===== src/rtl/spi_arb_pkg.sv =====
// Shared constants for the SPI frame arbiter: FSM state codes, requester indices, byte width.
package spi_arb_pkg;

  localparam int unsigned BITS_PER_BYTE = 8;
  localparam int unsigned NUM_REQ       = 2;
  localparam int unsigned REQ_CPU       = 0;
  localparam int unsigned REQ_REFRESH   = 1;

  localparam logic [1:0] ST_IDLE  = 2'd0;
  localparam logic [1:0] ST_SHIFT = 2'd1;
  localparam logic [1:0] ST_WAIT  = 2'd2;
  localparam logic [1:0] ST_LOAD  = 2'd3;

  typedef logic [BITS_PER_BYTE-1:0] byte_t;

endpackage


===== src/rtl/spi_shift_engine.sv =====
// Serialises one byte MSB first on sck/mosi; done_c_o flags the cycle of the last falling sck edge.
module spi_shift_engine
  import spi_arb_pkg::*;
#(
  parameter int unsigned CLK_DIV  = 2,
  parameter bit          MOSI_INV = 1'b1
) (
  input  logic  clk,
  input  logic  rst_n,
  input  logic  start_i,
  input  byte_t data_i,
  output logic  sck_o,
  output logic  mosi_o,
  output logic  done_c_o
);

  localparam int unsigned DIV_W = 4;
  localparam int unsigned IDX_W = $clog2(BITS_PER_BYTE);
  localparam logic [DIV_W-1:0] DIV_LAST = DIV_W'(CLK_DIV - 1);
  localparam logic [IDX_W-1:0] IDX_MSB  = IDX_W'(BITS_PER_BYTE - 1);

  logic             active_q, active_d;
  logic [DIV_W-1:0] div_q, div_d;
  logic [IDX_W-1:0] idx_q, idx_d;
  byte_t            data_q, data_d;
  logic             sck_q, sck_d;
  logic             mosi_q, mosi_d;
  logic             terminal_c;

  assign terminal_c = (div_q == DIV_LAST);
  assign done_c_o   = active_q & terminal_c & sck_q & (idx_q == '0);

  always_ff @(posedge clk or negedge rst_n) begin
    if (!rst_n) begin
      active_q <= 1'b0;
      div_q    <= '0;
      idx_q    <= '0;
      data_q   <= '0;
      sck_q    <= 1'b0;
      mosi_q   <= MOSI_INV;
    end else begin
      active_q <= active_d;
      div_q    <= div_d;
      idx_q    <= idx_d;
      data_q   <= data_d;
      sck_q    <= sck_d;
      mosi_q   <= mosi_d;
    end
  end

  // Falling sck edges advance the bit; mosi holds after the last bit until the next start.
  always_comb begin
    active_d = active_q;
    div_d    = div_q;
    idx_d    = idx_q;
    data_d   = data_q;
    sck_d    = sck_q;
    mosi_d   = mosi_q;
    if (start_i) begin
      active_d = 1'b1;
      div_d    = '0;
      idx_d    = IDX_MSB;
      data_d   = data_i;
      sck_d    = 1'b0;
      mosi_d   = data_i[BITS_PER_BYTE-1] ^ MOSI_INV;
    end else if (active_q) begin
      if (terminal_c) begin
        div_d = '0;
        sck_d = ~sck_q;
        if (sck_q) begin
          if (idx_q == '0) begin
            active_d = 1'b0;
          end else begin
            idx_d  = IDX_W'(idx_q - IDX_W'(1));
            mosi_d = data_q[IDX_W'(idx_q - IDX_W'(1))] ^ MOSI_INV;
          end
        end
      end else begin
        div_d = DIV_W'(div_q + DIV_W'(1));
      end
    end
  end

  assign sck_o  = sck_q;
  assign mosi_o = mosi_q;

endmodule


===== src/rtl/spi_frame_arbiter.sv =====
// Round-robin per-frame arbiter and frame FSM for the shared SPI output channel.
// Optional mid-frame starvation abort is built when SPI_TIMEOUT_EN is defined.
module spi_frame_arbiter
  import spi_arb_pkg::*;
#(
  parameter int unsigned CLK_DIV  = 2,
  parameter int unsigned LOAD_LEN = 2,
  parameter bit          MOSI_INV = 1'b1,
  parameter int unsigned TIMEOUT  = 255
) (
  input  logic               clk,
  input  logic               rst_n,
  input  logic [NUM_REQ-1:0] req_valid_i,
  output logic [NUM_REQ-1:0] req_ready_o,
  input  logic [7:0]         req_data0_i,
  input  logic [7:0]         req_data1_i,
  input  logic [NUM_REQ-1:0] req_last_i,
  output logic [NUM_REQ-1:0] grant_o,
  output logic               busy_o,
  output logic               sck_o,
  output logic               mosi_o,
  output logic               load_o,
  output logic               abort_o
);

  localparam int unsigned LCNT_W = 3;
  localparam logic [LCNT_W-1:0] LCNT_LAST = LCNT_W'(LOAD_LEN - 1);
  // An out-of-range configuration never grants the channel.
  localparam bit CFG_OK = (CLK_DIV >= 1) && (CLK_DIV <= 15) && (LOAD_LEN >= 1) &&
                          (LOAD_LEN <= 7) && (TIMEOUT >= 1);

  logic [1:0]         state_q, state_d;
  logic               owner_q, owner_d;
  logic               last_q, last_d;
  logic               rr_q, rr_d;
  logic [LCNT_W-1:0]  lcnt_q, lcnt_d;
  logic [NUM_REQ-1:0] grant_q, grant_d;
  logic               busy_q, busy_d;
  logic               load_q, load_d;

  logic               cand_c, any_c, sel_c, hs_c, shift_done_c;
  logic [NUM_REQ-1:0] ready_c;
  byte_t              byte_c;

`ifdef SPI_TIMEOUT_EN
  localparam int unsigned WCNT_W = (TIMEOUT < 2) ? 1 : $clog2(TIMEOUT);
  localparam logic [WCNT_W-1:0] WCNT_LAST = WCNT_W'(TIMEOUT - 1);
  logic [WCNT_W-1:0] wcnt_q, wcnt_d;
  logic              abort_q, abort_d;
`endif

  // Candidate selection and handshake; the non-owner is never served mid-frame.
  always_comb begin
    any_c   = (|req_valid_i) && CFG_OK;
    cand_c  = (&req_valid_i) ? rr_q : req_valid_i[REQ_REFRESH];
    ready_c = '0;
    if (rst_n) begin
      if ((state_q == ST_IDLE) && any_c) begin
        ready_c[cand_c] = 1'b1;
      end else if (state_q == ST_WAIT) begin
        ready_c[owner_q] = 1'b1;
      end
    end
    sel_c  = (state_q == ST_WAIT) ? owner_q : cand_c;
    hs_c   = |(req_valid_i & ready_c);
    byte_c = (sel_c == 1'(REQ_REFRESH)) ? req_data1_i : req_data0_i;
  end

  spi_shift_engine #(
    .CLK_DIV  (CLK_DIV),
    .MOSI_INV (MOSI_INV)
  ) u_shift (
    .clk      (clk),
    .rst_n    (rst_n),
    .start_i  (hs_c),
    .data_i   (byte_c),
    .sck_o    (sck_o),
    .mosi_o   (mosi_o),
    .done_c_o (shift_done_c)
  );

  always_ff @(posedge clk or negedge rst_n) begin
    if (!rst_n) begin
      state_q <= ST_IDLE;
      owner_q <= 1'b0;
      last_q  <= 1'b0;
      rr_q    <= 1'b0;
      lcnt_q  <= '0;
      grant_q <= '0;
      busy_q  <= 1'b0;
      load_q  <= 1'b0;
`ifdef SPI_TIMEOUT_EN
      wcnt_q  <= '0;
      abort_q <= 1'b0;
`endif
    end else begin
      state_q <= state_d;
      owner_q <= owner_d;
      last_q  <= last_d;
      rr_q    <= rr_d;
      lcnt_q  <= lcnt_d;
      grant_q <= grant_d;
      busy_q  <= busy_d;
      load_q  <= load_d;
`ifdef SPI_TIMEOUT_EN
      wcnt_q  <= wcnt_d;
      abort_q <= abort_d;
`endif
    end
  end

  always_comb begin
    state_d = state_q;
    owner_d = owner_q;
    last_d  = last_q;
    rr_d    = rr_q;
    lcnt_d  = lcnt_q;
    grant_d = grant_q;
`ifdef SPI_TIMEOUT_EN
    wcnt_d  = wcnt_q;
    abort_d = 1'b0;
`endif
    case (state_q)
      ST_IDLE: begin
        if (hs_c) begin
          state_d         = ST_SHIFT;
          owner_d         = cand_c;
          last_d          = req_last_i[cand_c];
          grant_d         = '0;
          grant_d[cand_c] = 1'b1;
        end
      end
      ST_SHIFT: begin
        if (shift_done_c) begin
          if (last_q) begin
            state_d = ST_LOAD;
            lcnt_d  = '0;
          end else begin
            state_d = ST_WAIT;
`ifdef SPI_TIMEOUT_EN
            wcnt_d  = '0;
`endif
          end
        end
      end
      ST_WAIT: begin
        if (hs_c) begin
          state_d = ST_SHIFT;
          last_d  = req_last_i[owner_q];
        end
`ifdef SPI_TIMEOUT_EN
        else if (wcnt_q == WCNT_LAST) begin
          state_d = ST_IDLE;
          grant_d = '0;
          rr_d    = ~owner_q;
          abort_d = 1'b1;
        end else begin
          wcnt_d = WCNT_W'(wcnt_q + WCNT_W'(1));
        end
`endif
      end
      ST_LOAD: begin
        if (lcnt_q == LCNT_LAST) begin
          state_d = ST_IDLE;
          grant_d = '0;
          rr_d    = ~owner_q;
        end else begin
          lcnt_d = LCNT_W'(lcnt_q + LCNT_W'(1));
        end
      end
      default: state_d = ST_IDLE;
    endcase
    busy_d = (state_d != ST_IDLE);
    load_d = (state_d == ST_LOAD);
  end

  assign req_ready_o = ready_c;
  assign grant_o     = grant_q;
  assign busy_o      = busy_q;
  assign load_o      = load_q;
`ifdef SPI_TIMEOUT_EN
  assign abort_o     = abort_q;
`else
  assign abort_o     = 1'b0;
`endif

endmodule


===== config.mk =====
export PLATFORM = ihp-sg13g2
export DESIGN_NAME = spi_frame_arbiter
export DESIGN_NICKNAME = d
export VERILOG_FILES = /design/src/rtl/spi_arb_pkg.sv /design/src/rtl/spi_shift_engine.sv /design/src/rtl/spi_frame_arbiter.sv
export SDC_FILE = /design/constraint.sdc
export NUM_CORES = 1
export LEC_CHECK = 0
export BUFFER_PORTS_ARGS = -buffer_cell sg13g2_buf_2
export CAP_MARGIN = 20
export CORE_ASPECT_RATIO = 0.6
export CORE_MARGIN = 17
export CORE_UTILIZATION = 25
export DETAILED_ROUTE_END_ITERATION = 10
export GPL_TIMING_DRIVEN = 0
export HOLD_SLACK_MARGIN = 0.15
export PLACE_DENSITY_LB_ADDON = 0.12
export SLEW_MARGIN = 0
export SYNTH_ARGS = -nofsm -noshare
export SYNTH_HDL_FRONTEND = slang
export SYNTH_SLANG_ARGS = --single-unit
export TNS_END_PERCENT = 5

===== constraint.sdc =====
create_clock -name clk -period 1.1 [get_ports clk]
set_input_delay 0.165 -clock clk [delete_from_list [all_inputs] [get_ports clk]]
set_output_delay 0.165 -clock clk [all_outputs]
set_load 0.03 [all_outputs]

==> impl_results.md, run 1 <==
- Most used cell, CP: buf_8
- Place WS: -0.752 ns
- Crit path setup slack, layout: -0.0220 ns
- Vias per inst: about 6.0
- Post-DP HPWL: about 4200 um
- Clock latency at the later pin of the worst-skew pair: between 0.2 and 0.25 ns
- Required time of the worst setup path: 0.94 ns
- Die Footprint: approximately 20,000 sq um
- Final hold slack: between 0.15 and 0.2 ns
- Least-Margin Pin Slew: around 0.23 ns
- Avg Inst Size Synth: 20.0 sq um
- Worst Skew: around 0.0046 ns
- Crit-path leading delay family: buffers and inverters
- Vias: around 1,200
- Initial antenna violation count: 0
- WP data arrival: 0.96 ns
- Routed wl Metal4: ~43 um
- Synthesized cell area: ~2800 sq um
- Min-delay worst type: in2async
- Worst path buffer plus inverter count: 3
- CTS Buf Count: 9
- Clock sink count: 30
- Share of cells above drive strength 1: approximately 34%
- CTS tree: built
- Final std cells w/o fill: 198
- RSZ-0062 raised after global routing: true
- Power Dens Cells: 993 nW/um^2
- Post-synth net total: ~160
- First-pass GRT wire length: around 8600 um
- CTS Hold Bufs: 0
- Metal2 usage: about 9%
- Max_slew headroom: between 90% and 100%
- CTS root buf: buf_4
- Metal3 global-route usage: 7.02%
- Routed len/inst: 28.3 um
- Total grt overflow: 0
- N_taps: 0
- GP Congestion: 0.496
- CORE AREA: 10,900 sq um
- DRC Markers: 0
- Power Total: 3.49 mW
- Post-synthesis sequential area ratio: 52.1%
- Final number of hold-violating endpoints: 0
- Max Root-Sink Buffers: 2
- #FFs+latches synth: 30
- Crit path cell chain: buf_2 -> buf_8 -> nand3b_1 -> a21oi_2 -> buf_8
- Clock Pin Slew Worst Setup and Hold Paths: 0.04 ns
- Routed WL: approximately 5600 um
- Die H: ~120 um
- Worst setup EP type: output pin
- CP max FO: 8
- Initial DRC count: 43
- CTS H-tree depth: 3
- Max-fanout violation count: 0
- IO Pins: 31
- Initial DRT Pass Iterations: 4
- Setup crit start kind: register
- Final Critical Period: between 1 and 1.5 ns
- Fin area: 3510 sq um
- WL Metal2: 2830 um
- Slew Viols, Final: 0
- Worst stage delay on the critical path: roughly 0.18 ns
- Rows: 21
- Fmax: 891 MHz
- Crit path kind: reg2out
- Status: complete, but fails checks
- Placed Area: 3140 sq um
- Post-synthesis cell type count: 33
- Gr busiest metal: Metal2
- Violated checks: negative setup slack
- Worst path slowest cell: dfrbpq_1
- GR Util Metal4: 0%
- Global Route Usage Sum: around 4.0%
- Vias in the first global route: ~1,300
- Final period util: 102%
- P&R area growth vs syn: 24.6%
- Static Leak: ~480 nW
- Die Width: 171 um
- Util after Layout: 32.4%
- Max-Cap Viols: 0
- TNS Setup: -0.0310 ns
- Maximum vdd ir drop: approximately 7700 uV
- Largest net degree at the start of global routing: 9
- Nets: 220
- Metal3 WL: between 2000 and 3000 um
- Yosys synthesis warning count: 1
- IO buf count: 29
- Diode count: 0
- Routed Antenna Nets: 0
- Placed Cells: around 180
- Final setup fails: 2
- Initial core utilization: around a quarter
- Post-Syn Instances: around 140
-- per-layer routing --
| layer | share of wire (%) | vias up |
|---|---|---|
| Metal4 | 0.77 | 0 |
| Metal3 | 49 | 11 |
| Metal5 | 0 | - |
| Metal2 | 50 | 549 |
| Metal1 | - | 637 |
-- registers in the layout, indices dropped and copies added, names as in the netlist --
signal,count
load_o,1
state_q,2
u_shift.div_q,4
u_shift.mosi_o,1
last_q,1
owner_q,1
grant_o,2
busy_o,1
u_shift.sck_o,1
u_shift.data_q,8
u_shift.idx_q,3
lcnt_q,3
rr_q,1
u_shift.active_q,1
-- worst paths after layout --
path	start	endpoint	slack [ns]	depth (start not counted)
min reg2reg	grant_o[1]$_DFFE_PN0P_	grant_o[1]$_DFFE_PN0P_	0.31	1
min in group clk	req_data1_i[6]	u_shift.data_q[6]$_DFFE_PN0P_	0.22	3
min	rst_n	u_shift.data_q[3]$_DFFE_PN0P_	0.16	1
max reg2reg	rr_q$_DFFE_PN0P_	u_shift.data_q[7]$_DFFE_PN0P_	0.03	7
max in group asynchronous	rst_n	u_shift.data_q[5]$_DFFE_PN0P_	0.55	3
max	state_q[1]$_DFF_PN0_	req_ready_o[0]	-0.02	5
-- what timing repair did --
action                                 CTS  global route
gates resized for setup                 16            17
setup endpoints to repair               28            17
endpoints found under the hold margin    0             0
setup buffers                            8             2
pin swaps                                4             6
-- layout make-up --
type                            instances  area, sq um
Buffer                                  4         54.4
Fill cell                             716         7340
Multi-Input combinational cell        103         1300
Clock inverter                          2         10.9
Sequential cell                        30         1480
Timing Repair Buffer                   46          512
Clock buffer                            9          131
Tie cell                                1         7.26
Inverter                                3         16.3
-- report_power, final --
part | internal (mW) | switching, mW | total (mW)
Clock | 0.304 | 0.263 | 0.567
Sequential | 1.96 | 0.214 | 2.17
Combinational | 0.453 | 0.299 | 0.752
Total | 2.71 | 0.775 | 3.49
-- placed cells by master (no fill, tap or decap), drive strengths merged --
| master | synthesis | layout |
|---|---|---|
| nor2 | 13 | 13 |
| nor4 | 1 | 1 |
| mux4 | 2 | 2 |
| a22oi | 2 | 2 |
| or4 | 1 | 1 |
| nand3 | 8 | 8 |
| dfrbpq | 30 | 30 |
| mux2 | 24 | 24 |
| and2 | 4 | 4 |
| xnor2 | 2 | 2 |
| nor3 | 5 | 5 |
| a21o | 5 | 5 |
| and4 | 1 | 1 |
| xor2 | 3 | 3 |
| o21ai | 4 | 4 |
| nor2b | 3 | 3 |
| a21oi | 5 | 5 |
| inv | 3 | 5 |
| or2 | 1 | 1 |
| or3 | 1 | 1 |
| nand4 | 1 | 1 |
| nand2 | 8 | 8 |
| nand2b | 7 | 7 |
| buf | 4 | 59 |
| tielo | 1 | 1 |
| nand3b | 2 | 2 |
-- synth_stat cells --
cell       n  share of area, %
dfrbpq_1  30                52
mux2_1    23                15
nor2_1    12               3.1
nand2_1    8               2.1
nand3_1    8               2.6
nand2b_1   7               2.3
a21o_1     5               2.3
a21oi_1    4               1.3
and2_1     4               1.3
o21ai_1    4               1.3
inv_1      3              0.58
nor2b_1    3              0.96
nor3_1     3              0.96
xor2_1     3               1.5
a22oi_1    2              0.77
mux4_1     2               2.7
nand3b_1   2              0.90
nor3_2     2               1.2
xnor2_1    2               1.0
a21oi_2    1              0.51
and4_1     1              0.51
buf_1      1              0.26
buf_2      1              0.32
buf_4      1              0.51
buf_8      1              0.84
mux2_2     1              0.71
nand4_1    1              0.39
nor2_2     1              0.39
nor4_1     1              0.39
or2_1      1              0.32
or3_1      1              0.45
or4_2      1              0.58
tielo      1              0.26
-- cells by family after synthesis --
| logic type | synth area share [%] |
|---|---|
| buffers and inverters | 2.51 |
| other | 0.257 |
| XOR/XNOR | 2.57 |
| AND/OR/NAND/NOR | 18.3 |
| multiplexers | 18.2 |
| flip-flops | 52.1 |
| AO/OA/AOI/OAI | 6.11 |
No activity file was read; power rests on OpenSTA's default activity.
==> inputs of run 2 (changes only) <==
--- a/config.mk
+++ b/config.mk
@@ -14,6 +14,7 @@
 export GPL_TIMING_DRIVEN = 0
 export HOLD_SLACK_MARGIN = 0.15
 export PLACE_DENSITY_LB_ADDON = 0.12
+export SKIP_CTS_REPAIR_TIMING = 1
 export SLEW_MARGIN = 0
 export SYNTH_ARGS = -nofsm -noshare
 export SYNTH_HDL_FRONTEND = slang
==> impl_results.md, run 2 (same netlist as run 1, synthesis figures left out) <==
- Max Root-Sink Buffers: 2
- First-pass GRT wire length: between 8000 and 9000 um
- Commonest cells after routing, fill and taps aside: 28 x buf_2, 24 x dfrbpq_1, 22 x mux2_1
- IO Pins: 31
- Static Leak: about 480 nW
- Max_slew headroom: between 90 and 100%
- Status: complete, but fails checks
- Power Dens Cells: between 900 and 1000 nW/um^2
- Min-delay worst type: in2async
- Most flops, register: u_shift.data_q
- Clock Pin Slew Worst Setup and Hold Paths: 0.04 ns
- Rows: 21
- Die Width: roughly 170 um
- CORE AREA: approximately 11,000 sq um
- Final period util: 101%
- N_taps: 0
- Die Footprint: ~20,000 sq um
- Diode count: 0
- Commonest non-fill, non-tap cell in the layout: buf_2
- Max-fanout violation count: 0
- Routed WL: between 5000 and 6000 um
- Vias: between 1,000 and 1,500
- Max FFs per register: 8
- CP max FO: 7
- Crit path kind: reg2out
- CTS root buf: buf_4
- Final setup fails: 1
- DRC Markers: 0
- CTS Buf Count: 9
- WP data arrival: around 0.94 ns
- Worst setup EP type: output pin
- Fmax: 901 MHz
- RSZ-0062 raised after global routing: true
- Initial DRT Pass Iterations: 4
- Routed Antenna Nets: 0
- Share of cells above drive strength 1: around a third
- Least-Margin Pin Slew: approximately 0.24 ns
- Largest net degree at the start of global routing: 9
- Initial DRC count: 74
- Global Route Usage Sum: 3.89%
- Slew Viols, Final: 0
- Clock sink count: 30
- Maximum vdd ir drop: roughly 4700 uV
- Violated checks: negative setup slack
- P&R area growth vs syn: 26.5%
- Worst Skew: approximately 0.0042 ns
- Power Total: between 3 and 4 mW
- Vias in the first global route: around 1,300
- GP Congestion: around 0.5
- Initial antenna violation count: 0
- Clock latency at the later pin of the worst-skew pair: 0.22 ns
- Routed len/inst: around 28 um
- Required time of the worst setup path: roughly 0.94 ns
- Final hold slack: 0.165 ns
- Nets: roughly 230
- Crit path setup slack, layout: -0.00985 ns
- Final Critical Period: approximately 1.1 ns
- Setup crit start kind: register
- IO buf count: 29
- Biggest regs: u_shift.data_q: 8 flops, u_shift.div_q: 4 flops
- Post-DP HPWL: roughly 4200 um
- Max-Cap Viols: 0
- CTS tree: built
- Final number of hold-violating endpoints: 0
- Die H: approximately 120 um
- Total grt overflow: 0
- CTS H-tree depth: 3
- Initial core utilization: around 26%
- Vias per inst: about 6.1
[run 2: path summary, 6_finish.rpt]
kind / startpoint / slack, ns / cells past startpoint / end
min in group clk: req_data1_i[6] / 0.22 / 3 / u_shift.data_q[6]$_DFFE_PN0P_
setup / recovery: state_q[1]$_DFF_PN0_ / -0.01 / 5 / req_ready_o[0]
hold reg to reg: grant_o[1]$_DFFE_PN0P_ / 0.31 / 1 / grant_o[1]$_DFFE_PN0P_
max in group asynchronous: rst_n / 0.54 / 3 / u_shift.idx_q[2]$_DFFE_PN0P_
hold / removal: rst_n / 0.16 / 1 / u_shift.data_q[3]$_DFFE_PN0P_
setup reg to reg: rr_q$_DFFE_PN0P_ / 0.03 / 7 / u_shift.data_q[7]$_DFFE_PN0P_
[run 2: layout make-up]
cell class | count | area [sq um]
Tie cell | 1 | 7.26
Clock buffer | 9 | 131
Fill cell | 710 | 7290
Timing Repair Buffer | 53 | 561
Inverter | 3 | 16.3
Multi-Input combinational cell | 103 | 1310
Sequential cell | 30 | 1480
Buffer | 4 | 54.4
Clock inverter | 2 | 10.9
[run 2: worst max-delay path: stages (launching register included)]
cell	delay (ns)
dfrbpq_1	0.18
buf_2	0.09
buf_8	0.08
nand3b_1	0.16
a21oi_2	0.11
buf_8	0.10
[run 2: layer usage]
metal / track usage, % / routed length (um) / part of all wire [%]
Metal2: 8.74 / 2970 / 52
Metal4: 0 / 58 / 1.0
Metal5: 0 / 0 / 0
Metal3: 6.99 / 2730 / 47
[run 2: per-stage QoR]
step	worst slack [ns]	setup TNS (ns)	utilization, %	instances	area, sq um
final	-0.00985	-0.00985	32.9	205	3570
after global routing	-0.0789	-0.240	32.9	205	3570
after CTS	-0.513	-5.97	30.2	189	3280
after detailed placement	-0.752	-11.44	28.9	178	3140
after global placement	-0.423	-7.41	28.4	170	3080
after floorplan	0.0945	0	-	141	2820
[run 2: where the power goes]
group / switching (mW) / internal (mW)
Combinational: 0.299 / 0.456
Clock: 0.265 / 0.304
Sequential: 0.214 / 1.95
==> inputs of run 3 (changes only) <==
--- a/config.mk
+++ b/config.mk
@@ -5,6 +5,7 @@
 export SDC_FILE = /design/constraint.sdc
 export NUM_CORES = 1
 export LEC_CHECK = 0
+export ABC_AREA = 1
 export BUFFER_PORTS_ARGS = -buffer_cell sg13g2_buf_2
 export CAP_MARGIN = 20
 export CORE_ASPECT_RATIO = 0.6
==> impl_results.md, run 3 <==
- Hold endpoint: u_shift.data_q[0]$_DFFE_PN0P_
- Least-Margin Pin Slew: 0.230 ns
- Clock latency at the later pin of the worst-skew pair: ~0.17 ns
- Synth top cells by count: 30 x dfrbpq_1, 27 x nand2_1, 19 x inv_1, 19 x o21ai_1, 16 x a21oi_1
- IO buf count: 29
- Vias per inst: between 5 and 6
- Initial DRT Pass Iterations: 3
- Commonest non-fill, non-tap cell in the layout: buf_2
- Fmax: 822 MHz
- Rows: 22
- Max FFs per register: 8
- Max_slew headroom: between 90 and 100%
- Routed Antenna Nets: 0
- CTS H-tree depth: 3
- Post-synth net total: 220
- WHS Path Cells: 3
- Setup crit start kind: register
- Max-fanout violation count: 0
- Static Leak: about 520 nW
- Worst setup EP type: register
- Power Dens Cells: slightly above 1000 nW/um^2
- P&R area growth vs syn: 30.6%
- Most flops, register: u_shift.data_q
- WP data arrival: roughly 1.3 ns
- Vias in the first global route: 1,547
- Reg2reg path depth: 9
- Routed len/inst: about 24 um
- Biggest regs: u_shift.data_q: 8 flops, u_shift.div_q: 4 flops
- Most used DFF post-synth: dfrbpq_1
- Post-DP HPWL: about 4800 um
- Slew Viols, Final: 0
- Synthesized cell area: 3110 sq um
- CTS Buf Count: 9
- First-pass GRT wire length: 9780 um
- GP Congestion: between 0.4 and 0.5
- Max-Cap Viols: 0
- Initial antenna violation count: 0
- Worst Skew: about 0.0027 ns
- Initial DRC count: 61
- Final setup fails: 15
- Maximum vdd ir drop: 10,500 uV
- Vias: between 1,000 and 1,500
- CP max FO: 8
- Post-synthesis sequential area ratio: roughly 47%
- Max Root-Sink Buffers: 2
- Avg Inst Size Synth: approximately 16 sq um
- #FFs+latches synth: 30
- Yosys synthesis warning count: 1
- Violated checks: negative setup slack
- Diode count: 0
- Fin area: between 4000 and 5000 sq um
- Crit path kind: reg2reg
- Min-delay worst type: in2reg
- Die H: around 120 um
- Clock sink count: 30
- Largest net degree at the start of global routing: 9
- Setup slack, reg-to-reg: -0.12 ns
- Post-Syn Instances: around 200
- CORE AREA: about 12,000 sq um
- DRC Markers: 0
- Global Route Usage Sum: approximately 4.2%
- Final Critical Period: ~1.2 ns
- Clock Pin Slew Worst Setup and Hold Paths: 0.03 ns
- RSZ-0062 raised after global routing: true
- Share of cells above drive strength 1: about 37%
- N_taps: 0
- Final period util: 111%
- Die Width: 178 um
- Placed Area: 3450 sq um
- Synth area leader: dfrbpq_1
- Nets: around 280
- Post-synthesis cell type count: 27
- Area contributors post-synth: dfrbpq_1 47%, nand2_1 6.3%, o21ai_1 5.5%
- Crit path setup slack, layout: -0.116 ns
- IO Pins: 31
- Final number of hold-violating endpoints: 0
- Total grt overflow: 0
- CTS tree: built
- Reg2reg end: u_shift.data_q[5]$_DFFE_PN0P_
- Reg2Reg Launch Point: state_q[1]$_DFF_PN0_
- Status: complete, but fails checks
- Routed WL: between 6000 and 7000 um
- Initial core utilization: 26.0%
- Share of the synthesized area in the top cell type: roughly 47%
- Required time of the worst setup path: 1.14 ns
- Power Total: a little over 4 mW
- Hold wc startpoint: req_data0_i[0]
- CTS root buf: buf_8
- Filler cell count: approximately 800
- Most common cell in the synthesized netlist: dfrbpq_1
- Commonest cells after routing, fill and taps aside: 32 x buf_2, 27 x dfrbpq_1, 25 x nand2_1
- Die Footprint: approximately 21,000 sq um
[run 3: critical path, cell delays in order, from the launching register on]
cell and delay [ns]:
dfrbpq_2 0.19, nor2b_2 0.15, buf_2 0.11, o21ai_1 0.10
buf_4 0.12, buf_16 0.08, buf_16 0.07, buf_1 0.09
o21ai_1 0.12, a21oi_2 0.07
[run 3: cell families after synthesis]
family | Yosys count | synth area share, %
AND/OR/NAND/NOR | 91 | 26.4
flip-flops | 30 | 47.3
AO/OA/AOI/OAI | 43 | 13.9
buffers and inverters | 28 | 9.81
XOR/XNOR | 5 | 2.34
other | 1 | 0.234
[run 3: metrics by stage]
stage	setup TNS [ns]	utilization (%)	std cells	setup slack [ns]	hold WS (ns)
final	-0.906	34.0	260	-0.116	0.246
after global routing	-2.76	34.0	260	-0.196	0.242
after floorplan	0	-	198	0.127	0.262
after global placement	-5.24	28.2	227	-0.303	0.288
after detailed placement	-15.78	28.9	238	-0.810	0.289
after CTS	-11.61	30.8	249	-0.633	0.241
[run 3: per-layer routing]
layer   up-vias  track usage (%)  wire length [um]
Metal5        -                0                 0
Metal4        0                0                 3
Metal3        2             8.21              3270
Metal2      635             8.55              2920
Metal1      792                -                 -
[run 3: how the worst max path moves through the flow]
stage / from / endpoint / slack, ns
finish: state_q[1]$_DFF_PN0_ / u_shift.data_q[5]$_DFFE_PN0P_ / -0.12
detailed placement: rst_n / u_shift.data_q[6]$_DFFE_PN0P_ / -0.81
global placement: rst_n / busy_o$_DFF_PN0_ / -0.30
floorplan: state_q[1]$_DFF_PN0_ / u_shift.data_q[1]$_DFFE_PN0P_ / 0.13
CTS: rst_n / u_shift.data_q[6]$_DFFE_PN0P_ / -0.63
global route: state_q[1]$_DFF_PN0_ / u_shift.data_q[5]$_DFFE_PN0P_ / -0.20
[run 3: final cells by class]
cell class / instances / area (sq um) / area share, %
Multi-Input combinational cell: 139 / 1360 / 33.6
Inverter: 21 / 122 / 3.00
Clock buffer: 9 / 212 / 5.23
Sequential cell: 30 / 1480 / 36.3
Buffer: 7 / 205 / 5.05
Clock inverter: 2 / 10.9 / 0.268
Tie cell: 1 / 7.26 / 0.179
Timing Repair Buffer: 51 / 664 / 16.4
[run 3: report_power, final]
group / total, mW / internal (mW) / switching (mW)
Combinational: 1.01 / 0.540 / 0.466
Sequential: 2.15 / 1.96 / 0.186
Clock: 0.931 / 0.604 / 0.327
Total: 4.08 / 3.10 / 0.979
